$ cat src/rtl/soc_system_endstop_ctrl.sv
// Purpose : debounced endstop switch monitor with per-axis halt latch, edge interrupt and Avalon-MM CSRs.
// Latency : input to stable = 2 sync edges + DEBOUNCE_CYCLES; readdata 1 cycle after address.
// Backpr. : none; the slave is always ready, and reads and writes complete without wait states.
//
// Ports   : clk, reset (async, active-high)
//           address[1:0], write, writedata[31:0], readdata[31:0]   Avalon-MM slave
//           in_port[5:0]   raw switch inputs (asynchronous)
//           axis_stop[5:0] latched halt request per axis
//           irq            level interrupt = |(edge & irq_mask)
// Macro   : ENDSTOP_CTRL_DEBOUNCE_EN enables the per-channel debounce counters. When the
//           macro is undefined, stable follows sync every cycle and DEBOUNCE_CYCLES is ignored.
// Map     : 0 RO {sync[13:8], level[5:0]}   1 RW polarity[5:0]
//           2 RW {arm[13:8], irq_mask[5:0]} 3 W1C {trip[13:8], edge[5:0]}
module soc_system_endstop_ctrl #(
  parameter int unsigned DEBOUNCE_CYCLES = 50000
) (
  input  logic        clk,
  input  logic        reset,
  input  logic [1:0]  address,
  input  logic        write,
  input  logic [31:0] writedata,
  output logic [31:0] readdata,
  input  logic [5:0]  in_port,
  output logic [5:0]  axis_stop,
  output logic        irq
);

  logic [5:0]  sync_meta;
  logic [5:0]  sync;
  logic [5:0]  stable;
  logic [5:0]  stable_nxt;
  logic [5:0]  polarity;
  logic [5:0]  irq_mask;
  logic [5:0]  arm;
  logic [5:0]  edge_flag;
  logic [5:0]  trip_flag;
  logic [5:0]  level;
  logic [5:0]  edge_set;
  logic [5:0]  edge_clr;
  logic [5:0]  trip_clr;
  logic [31:0] rd_nxt;
  logic        unused_wd;

  assign unused_wd = ^{writedata[31:14], writedata[7:6]};

`ifdef ENDSTOP_CTRL_DEBOUNCE_EN
  localparam logic [15:0] CNT_LAST = 16'(DEBOUNCE_CYCLES - 1);

  logic [5:0][15:0] cnt;
  logic [5:0][15:0] cnt_nxt;

  // A channel must disagree with stable for DEBOUNCE_CYCLES consecutive
  // cycles. Any agreement in between restarts the count from zero.
  always_comb begin
    stable_nxt = stable;
    cnt_nxt    = cnt;
    for (int i = 0; i < 6; i++) begin
      if (sync[i] != stable[i]) begin
        if (cnt[i] == CNT_LAST) begin
          stable_nxt[i] = sync[i];
          cnt_nxt[i]    = '0;
        end else begin
          cnt_nxt[i] = cnt[i] + 16'd1;
        end
      end else begin
        cnt_nxt[i] = '0;
      end
    end
  end

  always_ff @(posedge clk or posedge reset) begin
    if (reset) begin
      cnt <= '0;
    end else begin
      cnt <= cnt_nxt;
    end
  end
`else
  logic [15:0] unused_cfg;
  assign unused_cfg = 16'(DEBOUNCE_CYCLES);
  assign stable_nxt = sync;
`endif

  assign level = stable ^ polarity;

  // Edges are taken from the stable transition itself. A polarity change
  // alone flips level without moving stable, so it never raises an edge.
  assign edge_set = (stable_nxt ^ stable) & (stable_nxt ^ polarity);

  assign edge_clr = (write && address == 2'd3) ? writedata[5:0]  : 6'd0;
  assign trip_clr = (write && address == 2'd3) ? writedata[13:8] : 6'd0;

  always_comb begin
    rd_nxt = '0;
    case (address)
      2'd0:    rd_nxt = {18'd0, sync, 2'd0, level};
      2'd1:    rd_nxt = {26'd0, polarity};
      2'd2:    rd_nxt = {18'd0, arm, 2'd0, irq_mask};
      default: rd_nxt = {18'd0, trip_flag, 2'd0, edge_flag};
    endcase
  end

  always_ff @(posedge clk or posedge reset) begin
    if (reset) begin
      sync_meta <= '0;
      sync      <= '0;
      stable    <= '0;
      polarity  <= '0;
      irq_mask  <= '0;
      arm       <= '0;
      edge_flag <= '0;
      trip_flag <= '0;
      readdata  <= '0;
    end else begin
      sync_meta <= in_port;
      sync      <= sync_meta;
      stable    <= stable_nxt;
      if (write && address == 2'd1) begin
        polarity <= writedata[5:0];
      end
      if (write && address == 2'd2) begin
        arm      <= writedata[13:8];
        irq_mask <= writedata[5:0];
      end
      // Set wins over a same-cycle clear, so no event is lost. A trip on
      // an armed, active channel therefore persists until it is disarmed.
      edge_flag <= (edge_flag & ~edge_clr) | edge_set;
      trip_flag <= (trip_flag & ~trip_clr) | (arm & level);
      readdata  <= rd_nxt;
    end
  end

  assign axis_stop = trip_flag;
  assign irq       = |(edge_flag & irq_mask);

endmodule
$ cat config.mk
export PLATFORM = asap7
export DESIGN_NAME = soc_system_endstop_ctrl
export DESIGN_NICKNAME = d
export VERILOG_FILES = /design/src/rtl/soc_system_endstop_ctrl.sv
export SDC_FILE = /design/constraint.sdc
export NUM_CORES = 1
export LEC_CHECK = 0
export BUFFER_PORTS_ARGS = -buffer_cell BUFx2_ASAP7_75t_R
export CORE_ASPECT_RATIO = 1.2
export CORE_UTILIZATION = 45
export CORNER = BC
export DETAILED_ROUTE_END_ITERATION = 8
export PLACE_DENSITY_LB_ADDON = 0.2
export SYNTH_ARGS = -nofsm -noshare
export SYNTH_HDL_FRONTEND = slang
export SYNTH_SLANG_ARGS = --single-unit
$ cat constraint.sdc
# times in ps, capacitances in fF
create_clock -name clk -period 110 [get_ports clk]
set_input_delay 22 -clock clk [delete_from_list [all_inputs] [get_ports clk]]
set_output_delay 22 -clock clk [all_outputs]
set_load 0.5 [all_outputs]
## Yosys cells after proc, flatten, opt, wreduce, memory -nomap -nowiden

Index checks and enable logic that the tools add are counted.

- Equal/unequal tests: 3
- Muxes and demuxes: 3
- Bitwise operators: 12
- Reduce and logical (&&, ||, !) cells: 5

Operator list:

| cell | count |
|---|---|
| case mux 14 bit (3 select lines) | 1 |
| AND 6 bit | 5 |
| XOR 6 bit | 3 |
| 2-to-1 mux 6 bit | 2 |
| NOT 6 bit | 2 |
| OR 6 bit | 2 |
| OR reduction 6 bit | 1 |
| == test 2 bit, second input constant | 2 |
| logical AND 1 bit | 3 |
| == test 2 x 1 -> 1 bit, second input constant | 1 |
| zero test 2 bit | 1 |

- Bits in registers: 80
- Bits of input ports: 43
- Output and inout port bits: 39
- Word-level logic and storage cells: 32

## Depth between registers and ports, before layout

Gate-level depths: netlist of the first run.

- Depth after elaboration: 6
- Depth in mapped cells: 5
- Mapped depth without buffers: 3

## Least setup slack after synthesis of the first run

No wires, ideal clock.

- Kind: input port to flip-flop
- From: input address[1]
- To: register irq_mask[0]
- Setup time: 15.1 ps
- Data arrival time: 101.4 ps
- Data required time: 94.9 ps
- Setup slack: -6.6 ps
- Cell stages on the path: 5
- Buffers on the path: 2
- Path through: BUFx6f -> INVx3 -> OR3x2 -> BUFx6f -> AOI21x1

- Word-level cells in the longest chain between the ends: 2

RTL lines:

| element | RTL line | source |
|---|---|---|
| start, declared | 19 | `input logic [1:0] address,` |
| == test 2 bit | 121 | `if (write && address == 2'd2) begin` |
| logical AND 1 bit | 121 |  |
| end signal, assigned | 123 | `irq_mask <= writedata[5:0];` |
| end, declared | 33 | `logic [5:0] irq_mask;` |

No other way between the ends.
A chain may end at the register's enable or synchronous reset.

## Final worst setup path of the first run

- From: register edge_flag[5]
- To: output irq

- Word-level cells in the longest chain between the ends: 2

RTL lines:

| element | RTL line | source |
|---|---|---|
| start, declared | 35 | `logic [5:0] edge_flag;` |
| start signal, assigned | 127 | `edge_flag <= (edge_flag & ~edge_clr) \| edge_set;` |
| AND 6 bit | 134 | `assign irq = \|(edge_flag & irq_mask);` |
| OR reduction 6 bit | 134 |  |
| end, declared | 25 | `output logic irq` |

No other way between the ends.

==> results of run 1 <==
==> sequential cells by signal (all words and copies together) (netlist names) <==
name and cells:
edge_flag 6, polarity 6, readdata 12, arm 6, sync_meta 6, irq_mask 6, stable_nxt 6, stable 6
axis_stop 6
==> tightest hold or removal path: cells and delay by family <==
family	cells	cell delay, ps
buf+inv	2	22
compound gates	2	18
==> per-stage QoR <==
| stage | setup WS (ps) | cell area (µm²) | utilization [%] | hold WS [ps] |
|---|---|---|---|---|
| 2_1_floorplan | -1.20 | 47.1 | - | 12.0 |
| 3_3_place_gp | -25.4 | 53.2 | 56.7 | 23.0 |
| 3_5_place_dp | -27.9 | 53.2 | 56.7 | 23.1 |
| 4_1_cts | -52.8 | 57.6 | 61.4 | 0.816 |
| 5_1_grt | -59.5 | 58.0 | 61.8 | 1.48 |
| 6_report | -53.4 | 58.0 | 61.8 | 4.63 |
==> layout make-up <==
| type | instances | share of cell area, % |
|---|---|---|
| Inverter | 52 | 4.20 |
| Multi-Input combinational cell | 134 | 25.8 |
| Timing Repair Buffer | 132 | 19.2 |
| Clock buffer | 13 | 1.63 |
| Tap cell | 78 | 3.92 |
| Sequential cell | 60 | 39.2 |
| Tie cell | 80 | 6.03 |
==> cell families (layout without fill, tap and decap cells) <==
logic type	count (synthesis)	count (layout)	synth area share [%]
AO/OA/AOI/OAI	70	70	18.4
other	2	80	0.202
flip-flops	60	60	52.5
AND/OR/NAND/NOR	54	54	12.5
XOR/XNOR	10	10	3.70
buffers and inverters	89	197	12.8
==> how the worst max path moves through the flow <==
stage | start | end | slack [ps] | cells after the start
2_1_floorplan | stable[2] | readdata[2] | -1 | 3
3_3_place_gp | address[1] | readdata[13] | -25 | 5
3_5_place_dp | address[1] | readdata[11] | -28 | 5
4_1_cts | edge_flag[2] | irq | -53 | 3
5_1_grt | edge_flag[5] | irq | -59 | 3
6_report | edge_flag[5] | irq | -53 | 3
==> power by group through the flow <==
stage          Combinational (mW)  Sequential [mW]  Clock, mW
2_1_floorplan               0.361            0.939          0
3_3_place_gp                0.524            0.937          0
3_5_place_dp                0.529            0.938          0
4_1_cts                     0.612            0.907      0.426
5_1_grt                     0.652            0.912      0.452
6_report                    0.621            0.907      0.419
==> metal layers <==
metal	GRT usage [%]	part of all wire, %	vias up
M1	-	-	1192
M2	16.2	36	1695
M3	15.6	50	167
M4	2.73	8.6	54
M5	3.29	5.0	0
M6	0	0	0
M7	0	0	-
==> what timing repair did <==
item,in CTS,in global routing
pin swaps,8,4
setup buffers,12,2
hold buffers,29,2
resized for setup,20,1
setup endpoints to repair,33,36
endpoints found under the hold margin,76,2
==> cell usage in the layout, fill, tap and decap left out, types with 7 or more instances in the layout <==
cell type    synthesis  layout
BUFx3                4      73
AO21x1              18      18
TIEHIx1              1      60
AND4x1              18      18
DFFASRHQNx1         60      60
INVx1               49      47
XNOR2x2             10      10
TIELOx1              1      20
NOR2x1               7       7
BUFx2               27      66
AND2x2               9       9
AOI21x1             26      26
OAI22x1              9       9
==> flow_metrics.tcl, run 1 <==
set metrics [dict create \
    pwr-share-seq_pct 46.6 \
    reg2regPathDepth 4 \
    synth_top_area_share_pct 52.5 \
    min_period_ps 163 \
    worstPathCellList "OAI22x1 -> OR3x1 -> BUFx3" \
    synth_area_um2 43.3 \
    slew_headroom_pct 81.6 \
    rows 39 \
    wl_m4_um 71 \
    slew_violations 0 \
    gp_congestion 0.523 \
    yosysMostFrequentCell "DFFASRHQNx1" \
    finalSetupTns_ps -451 \
    synth_warnings 1 \
    async_reset_ff_share_pct 100 \
    grt_use_total_pct 7.68 \
    ios 82 \
    hold_viol 0 \
    worstSkewPairLatency_ps 44 \
    port_buffers 41 \
    fin_crit_sh_pct 149 \
    drive_above_1_share_pct 38.2 \
    worst_ep_required_time_ps 88 \
    worst_path_largest_cell_delay_ps 48 \
    setup_slack_ps -53.4 \
    nets 512 \
    ys_seq_elements 60 \
    first_pass_iters 5 \
    crit_arrival_ps 141 \
    die_area_um2 140 \
    drv_cap 0 \
    seqCellArea_um2 22.7 \
    r2r_setup_slack_ps -11 \
    wl_per_cell_um 1.51 \
    p_switching_mw 0.607 \
    clkTransAtPathRegs_ps 20 \
    antennaDiodeCount 0 \
    multiInputGateArea_um2 15.0 \
    synthCells 285 \
    crit_path_end_kind "output port" \
    irDropWorstVdd_v 0.00837 \
    post_synth.cell_area_avg_um2 0.152 \
    via_count 3108 \
    critical-path-top-delay-family "flip-flops" \
    yosys.cell_types.count 27 \
    grt_pass1_wl_um 1370 \
    drc 0 \
    overflow 0 \
    tightest_slew_ps 58.7 \
    grt_max_degree 41 \
    p_total_mw 1.95 \
    cts_tree "built" \
    start_util_pct 46.2 \
    nFillCells 551 \
    synth_ff_type "DFFASRHQNx1" \
    area_growth_pct 33.9 \
    timing.rr.end "readdata[2]" \
    route.m3.wl_um 414 \
    synthTopCellsByCount "60 x DFFASRHQNx1, 49 x INVx1, 27 x BUFx2" \
    clock_skew_ps 2.85 \
    min_from "writedata[11]" \
    pwr-share-clk_pct 21.5 \
    grt_pass1_vias 3061 \
    core_um2 93.8 \
    internal_power_mw 1.34 \
    p_leak_nw 28.2 \
    clk_path_buf_depth 2 \
    max_freq_mhz 6120 \
    netlist_top_cells_area "DFFASRHQNx1 53%, AOI21x1 7.0%, INVx1 4.9%" \
    vias_per_cell 5.66 \
    swShare_pct 31.2 \
    drtIter0Drc 45 \
    r2r_start "edge_flag[2]" \
    whs_endpoint "axis_stop[3]" \
    yosysTopAreaCell "DFFASRHQNx1" \
    crit_buf_inv 1 \
    wl_m2_um 299 \
    ys_seq_area_share_pct 52.5 \
    setup_violations 34 \
    hp-class "in -> reg" \
    outcome "complete, but fails checks" \
    crit_fanout 2 \
    die-height_um 12.7 \
    violations "negative setup slack" \
    cp-start-kind "register" \
    die_x_um 11.0 \
    slowest_stage "DFFASRHQNx1" \
    ctsHtreeMaxLevel 3 \
    dp_cells 491 \
    layoutNonFillerInstCount 549 \
    rsz0062_at_grt "yes" \
    cts_sinks 60 \
    detail-route-antenna-nets 0 \
    worstSetupPathType "reg -> out" \
    min_path_cells 4 \
    root_buffer "BUFx2" \
    power.density_nw_per_um2 33600 \
    drt_wl_total_um 827 \
    cts_inserted_buffers 9 \
    combPwrFrac_pct 31.9 \
    dp_hpwl_um 582 \
]
(Power assumes the default switching activity.)
==> inputs of run 2 (changes only) <==
--- a/config.mk
+++ b/config.mk
@@ -10,7 +10,8 @@
 export CORE_UTILIZATION = 45
 export CORNER = BC
 export DETAILED_ROUTE_END_ITERATION = 8
-export PLACE_DENSITY_LB_ADDON = 0.2
+export PLACE_DENSITY = 0.77
+export SLEW_MARGIN = 20
 export SYNTH_ARGS = -nofsm -noshare
 export SYNTH_HDL_FRONTEND = slang
 export SYNTH_SLANG_ARGS = --single-unit
==> constraint.sdc (replaced) <==
# times in ps, capacitances in fF
create_clock -name clk -period 110 [get_ports clk]
set_input_delay 22 -clock clk [delete_from_list [all_inputs] [get_ports clk]]
set_output_delay 22 -clock clk [all_outputs]
set_load 10 [all_outputs]
==> flow_metrics.tcl, run 2 (synthesis results as in run 1) <==
set metrics [dict create \
    cts_inserted_buffers 9 \
    antennaDiodeCount 0 \
    m2_usage_pct 15.7 \
    min_from "writedata[4]" \
    worst_path_largest_cell_delay_ps 50 \
    preCtsSetupSlack_ps -21.8 \
    port_buffers 41 \
    fin_crit_sh_pct 156 \
    slew_headroom_pct 82.6 \
    largest_register_ffs 12 \
    detail-route-antenna-nets 0 \
    grt_busiest_layer "M3" \
    cp-startpoint "edge_flag[1]" \
    drt_wl_total_um 841 \
    crit_fanout 2 \
    die-height_um 12.7 \
    grt_pass1_wl_um 1390 \
    use_m4_pct 2.64 \
    min_period_ps 171 \
    seqCellArea_um2 22.7 \
    overflow 0 \
    clock_skew_ps 3.26 \
    p_leak_nw 30.7 \
    final_common_cell "BUFx2" \
    start_util_pct 46.2 \
    nets 509 \
    r2r_start "edge_flag[1]" \
    max_freq_mhz 5830 \
    drive_above_1_share_pct 38.2 \
    slew_violations 0 \
    area_growth_pct 37.9 \
    tightest_slew_ps 55.6 \
    m3_usage_pct 16.0 \
    worstSetupPathType "reg -> out" \
    via_count 3111 \
    crit_buf_inv 1 \
    worstPathCellList "OAI22x1 -> OR3x2 -> BUFx6f" \
    grt_max_degree 22 \
    root_buffer "BUFx2" \
    cts_tree "built" \
    first_pass_iters 3 \
    dp_hpwl_um 594 \
    ctsHtreeMaxLevel 3 \
    crit_path_end_kind "output port" \
    slowest_stage "DFFASRHQNx1" \
    hp-class "in -> reg" \
    drv_cap 0 \
    core_um2 93.8 \
    multiInputGateArea_um2 15.0 \
    rows 39 \
    p_total_mw 2.36 \
    drc 0 \
    violations "negative setup slack" \
    layout_common_cells "65 x BUFx2, 60 x DFFASRHQNx1, 60 x TIEHIx1, 48 x INVx1, 47 x BUFx3" \
    crit_arrival_ps 149 \
    rsz0062_at_grt "yes" \
    outcome "complete, but fails checks" \
    die_x_um 11.0 \
    regMostFlops "readdata" \
    ios 82 \
    setup_violations 33 \
    drtIter0Drc 81 \
    irDropWorstVdd_v 0.0109 \
    critical-path-top-delay-family "flip-flops" \
    gp_congestion 0.538 \
    setup_slack_ps -61.4 \
    worstSkewPairLatency_ps 44 \
    clkTransAtPathRegs_ps 22 \
    cp-start-kind "register" \
    hold_viol 0 \
    worst_ep_required_time_ps 88 \
    wl_per_cell_um 1.53 \
    cts_sinks 60 \
    nFillCells 461 \
    power.density_nw_per_um2 39500 \
    grt_use_total_pct 7.79 \
    grt_pass1_vias 3060 \
    vias_per_cell 5.67 \
    die_area_um2 140 \
    clk_path_buf_depth 2 \
]
-- run 2: cell type report --
type	count	area share (%)
repair buffers	129	20.4
well taps	78	3.81
clock buffers	16	2.73
tie cells	80	5.86
inverters	52	4.05
flip-flops and latches	60	38.1
multi-input cells	134	25.1
-- run 2: repair_timing --
| item | CTS | global route |
|---|---|---|
| setup buffers | 8 | 4 |
| endpoints found under the setup margin | 30 | 37 |
| endpoints found under the hold margin | 25 | 0 |
| pin swaps | 11 | 6 |
| hold buffers | 31 | 0 |
| gates resized for setup | 57 | 2 |
-- run 2: routing by layer --
metal	part of all wire, %	routed length, µm
M3	51	430
M4	9.0	76
M2	34	287
M5	5.6	47
M6	0	0
M7	0	0
-- run 2: where the power goes --
| part | switching [mW] | internal, mW | leakage [nW] | total [mW] |
|---|---|---|---|---|
| Clock | 0.283 | 0.325 | 1.21 | 0.608 |
| Combinational | 0.452 | 0.394 | 22.1 | 0.846 |
| Sequential | 0.0763 | 0.829 | 7.35 | 0.905 |
| Total | 0.811 | 1.55 | 30.7 | 2.36 |
-- run 2: path summary, 6_finish.rpt --
path,endpoint,slack [ps],cells after the start
setup / recovery,irq,-61,3
hold / removal,edge_flag[4],4,3
setup reg to reg,readdata[1],-10,4
hold reg to reg,stable_nxt[0],31,1
max in group asynchronous,readdata[12],60,5
min in group asynchronous,stable_nxt[2],5,4
-- run 2: metrics by stage --
stage               util [%]  TNS (ps)  area (µm²)  hold slack (ps)  instances
floorplan                  -     -18.3        47.1             12.0        363
global placement        57.1      -506        53.6             23.0        494
detailed placement      57.1      -536        53.6             23.1        494
CTS                     63.5      -625        59.6             1.57        549
global route            63.7      -759        59.7             1.28        549
finish                  63.7      -608        59.7             3.79        549
-- run 2: tightest hold or removal path, delay by kind of cell --
family	cells	cell delay [ps]
buffers and inverters	1	12
and+or+nand+nor	1	19
AOI/OAI and AO/OA	1	7
==> inputs of run 3 (changes only) <==
--- a/config.mk
+++ b/config.mk
@@ -10,6 +10,7 @@
 export CORE_UTILIZATION = 45
 export CORNER = BC
 export DETAILED_ROUTE_END_ITERATION = 8
+export HOLD_SLACK_MARGIN = 8.0
 export PLACE_DENSITY = 0.77
 export SLEW_MARGIN = 20
 export SYNTH_ARGS = -nofsm -noshare
==> flow_metrics.tcl, run 3 (synthesis results as in run 1) <==
set metrics [dict create \
    rows 39 \
    grt_pass1_wl_um 1420 \
    drtIter0Drc 77 \
    drv_cap 0 \
    r2r_start "edge_flag[1]" \
    rsz0062_at_grt "yes" \
    grt_use_total_pct 7.97 \
    largest_register_ffs 12 \
    r2r_setup_slack_ps -9 \
    die-height_um 12.7 \
    cp-start-kind "register" \
    cp-startpoint "irq_mask[1]" \
    drive_above_1_share_pct 40.6 \
    fin_crit_sh_pct 155 \
    setup_slack_ps -61.0 \
    reg2regPathDepth 4 \
    drt_wl_total_um 858 \
    pwr-share-clk_pct 25.7 \
    detail-route-antenna-nets 0 \
    clkTransAtPathRegs_ps 23 \
    nets 528 \
    hp-class "in -> reg" \
    core_um2 93.8 \
    max_freq_mhz 5850 \
    power.density_nw_per_um2 38900 \
    first_pass_iters 2 \
    regMostFlops "readdata" \
    cts_inserted_buffers 9 \
    swShare_pct 34.4 \
    final_common_cell "BUFx2" \
    vias_per_cell 5.67 \
    slew_violations 0 \
    drc 0 \
    outcome "complete, but fails checks" \
    internal_power_mw 1.56 \
    tightest_slew_ps 52.1 \
    grt_max_degree 22 \
    ctsHtreeMaxLevel 3 \
    gp_congestion 0.538 \
    cts_sinks 60 \
    clk_path_buf_depth 2 \
    pwr-share-seq_pct 38.1 \
    layout_common_cells "83 x BUFx2, 60 x DFFASRHQNx1, 60 x TIEHIx1, 48 x INVx1, 48 x BUFx3" \
    whs_ps 11.4 \
    p_leak_nw 31.5 \
    whs_endpoint "edge_flag[3]" \
    worstSetupPathType "reg -> out" \
    die_x_um 11.0 \
    p_switching_mw 0.818 \
    grt_pass1_vias 3148 \
    ios 82 \
    wl_per_cell_um 1.51 \
    hold_viol 0 \
    crit_arrival_ps 149 \
    crit_path_end_kind "output port" \
    die_area_um2 140 \
    violations "negative setup slack" \
    cts_tree "built" \
    p_total_mw 2.38 \
    dp_hpwl_um 594 \
    min_path_cells 4 \
    slew_headroom_pct 83.7 \
    irDropWorstVdd_v 0.0111 \
    worst_ep_required_time_ps 88 \
    overflow 0 \
    antennaDiodeCount 0 \
    via_count 3221 \
    preCtsSetupSlack_ps -21.8 \
    combPwrFrac_pct 36.3 \
    worstSkewPairLatency_ps 45 \
    area_growth_pct 41.2 \
    min_period_ps 171 \
    clock_skew_ps 3.22 \
    port_buffers 41 \
    root_buffer "BUFx2" \
    crit_fanout 2 \
    min_from "writedata[3]" \
    start_util_pct 46.2 \
    setup_violations 34 \
    timing.rr.end "readdata[1]" \
]
-- run 3: cell types whose count changed in the layout (fill, tap and decap cells not counted), sizes merged --
cell  previous run  this run
BUF            145       164
-- run 3: worst max-delay path, stage by stage, from the launching register on --
cell and delay (ps):
DFFASRHQNx1 49, OAI22x1 11, OR3x2 26, BUFx6f 16
-- run 3: stage by stage --
| stage | std cells | utilization (%) | cell area (µm²) | TNS, ps |
|---|---|---|---|---|
| 2_1_floorplan | 363 | - | 47.1 | -18.3 |
| 3_3_place_gp | 494 | 57.1 | 53.6 | -506 |
| 3_5_place_dp | 494 | 57.1 | 53.6 | -536 |
| 4_1_cts | 565 | 64.7 | 60.7 | -625 |
| 5_1_grt | 568 | 65.2 | 61.1 | -759 |
| 6_report | 568 | 65.2 | 61.1 | -608 |
-- run 3: timing repair --
item / CTS / global route
pin swaps: 11 / 6
setup endpoints to repair: 30 / 37
setup buffers: 8 / 4
hold buffers: 47 / 2
cloned: 0 / 0
hold endpoints to repair: 95 / 2
resized for setup: 57 / 3
-- run 3: power groups by stage --
stage               combinational (mW)  clock [mW]  sequential, mW
global route                     0.893       0.642           0.911
detailed placement               0.727           0           0.928
CTS                              0.849       0.615           0.905
floorplan                        0.539           0           0.939
finish                           0.863       0.611           0.906
global placement                 0.721           0           0.925
-- run 3: final cells by class --
class                   instances  area [µm²]
flip-flops and latches         60        22.7
inverters                      52        2.42
tie cells                      80        3.50
well taps                      78        2.27
fillers                       470        32.7
clock buffers                  16        1.63
repair buffers                148        13.6
multi-input cells             134        15.0
-- run 3: metal layers --
| layer | up-vias | wire length, µm | GRT usage (%) |
|---|---|---|---|
| M1 | 1227 | - | - |
| M2 | 1753 | 292 | 16.4 |
| M3 | 193 | 439 | 16.3 |
| M4 | 48 | 79 | 2.56 |
| M5 | 0 | 46 | 3.88 |
| M6 | 0 | 0 | 0 |
| M7 | - | 0 | 0 |
-- run 3: worst max path at each step --
| stage | end | slack (ps) | cells after the start |
|---|---|---|---|
| 2_1_floorplan | irq | -10 | 2 |
| 3_3_place_gp | irq | -21 | 3 |
| 3_5_place_dp | irq | -22 | 3 |
| 4_1_cts | irq | -62 | 3 |
| 5_1_grt | irq | -67 | 3 |
| 6_report | irq | -61 | 3 |
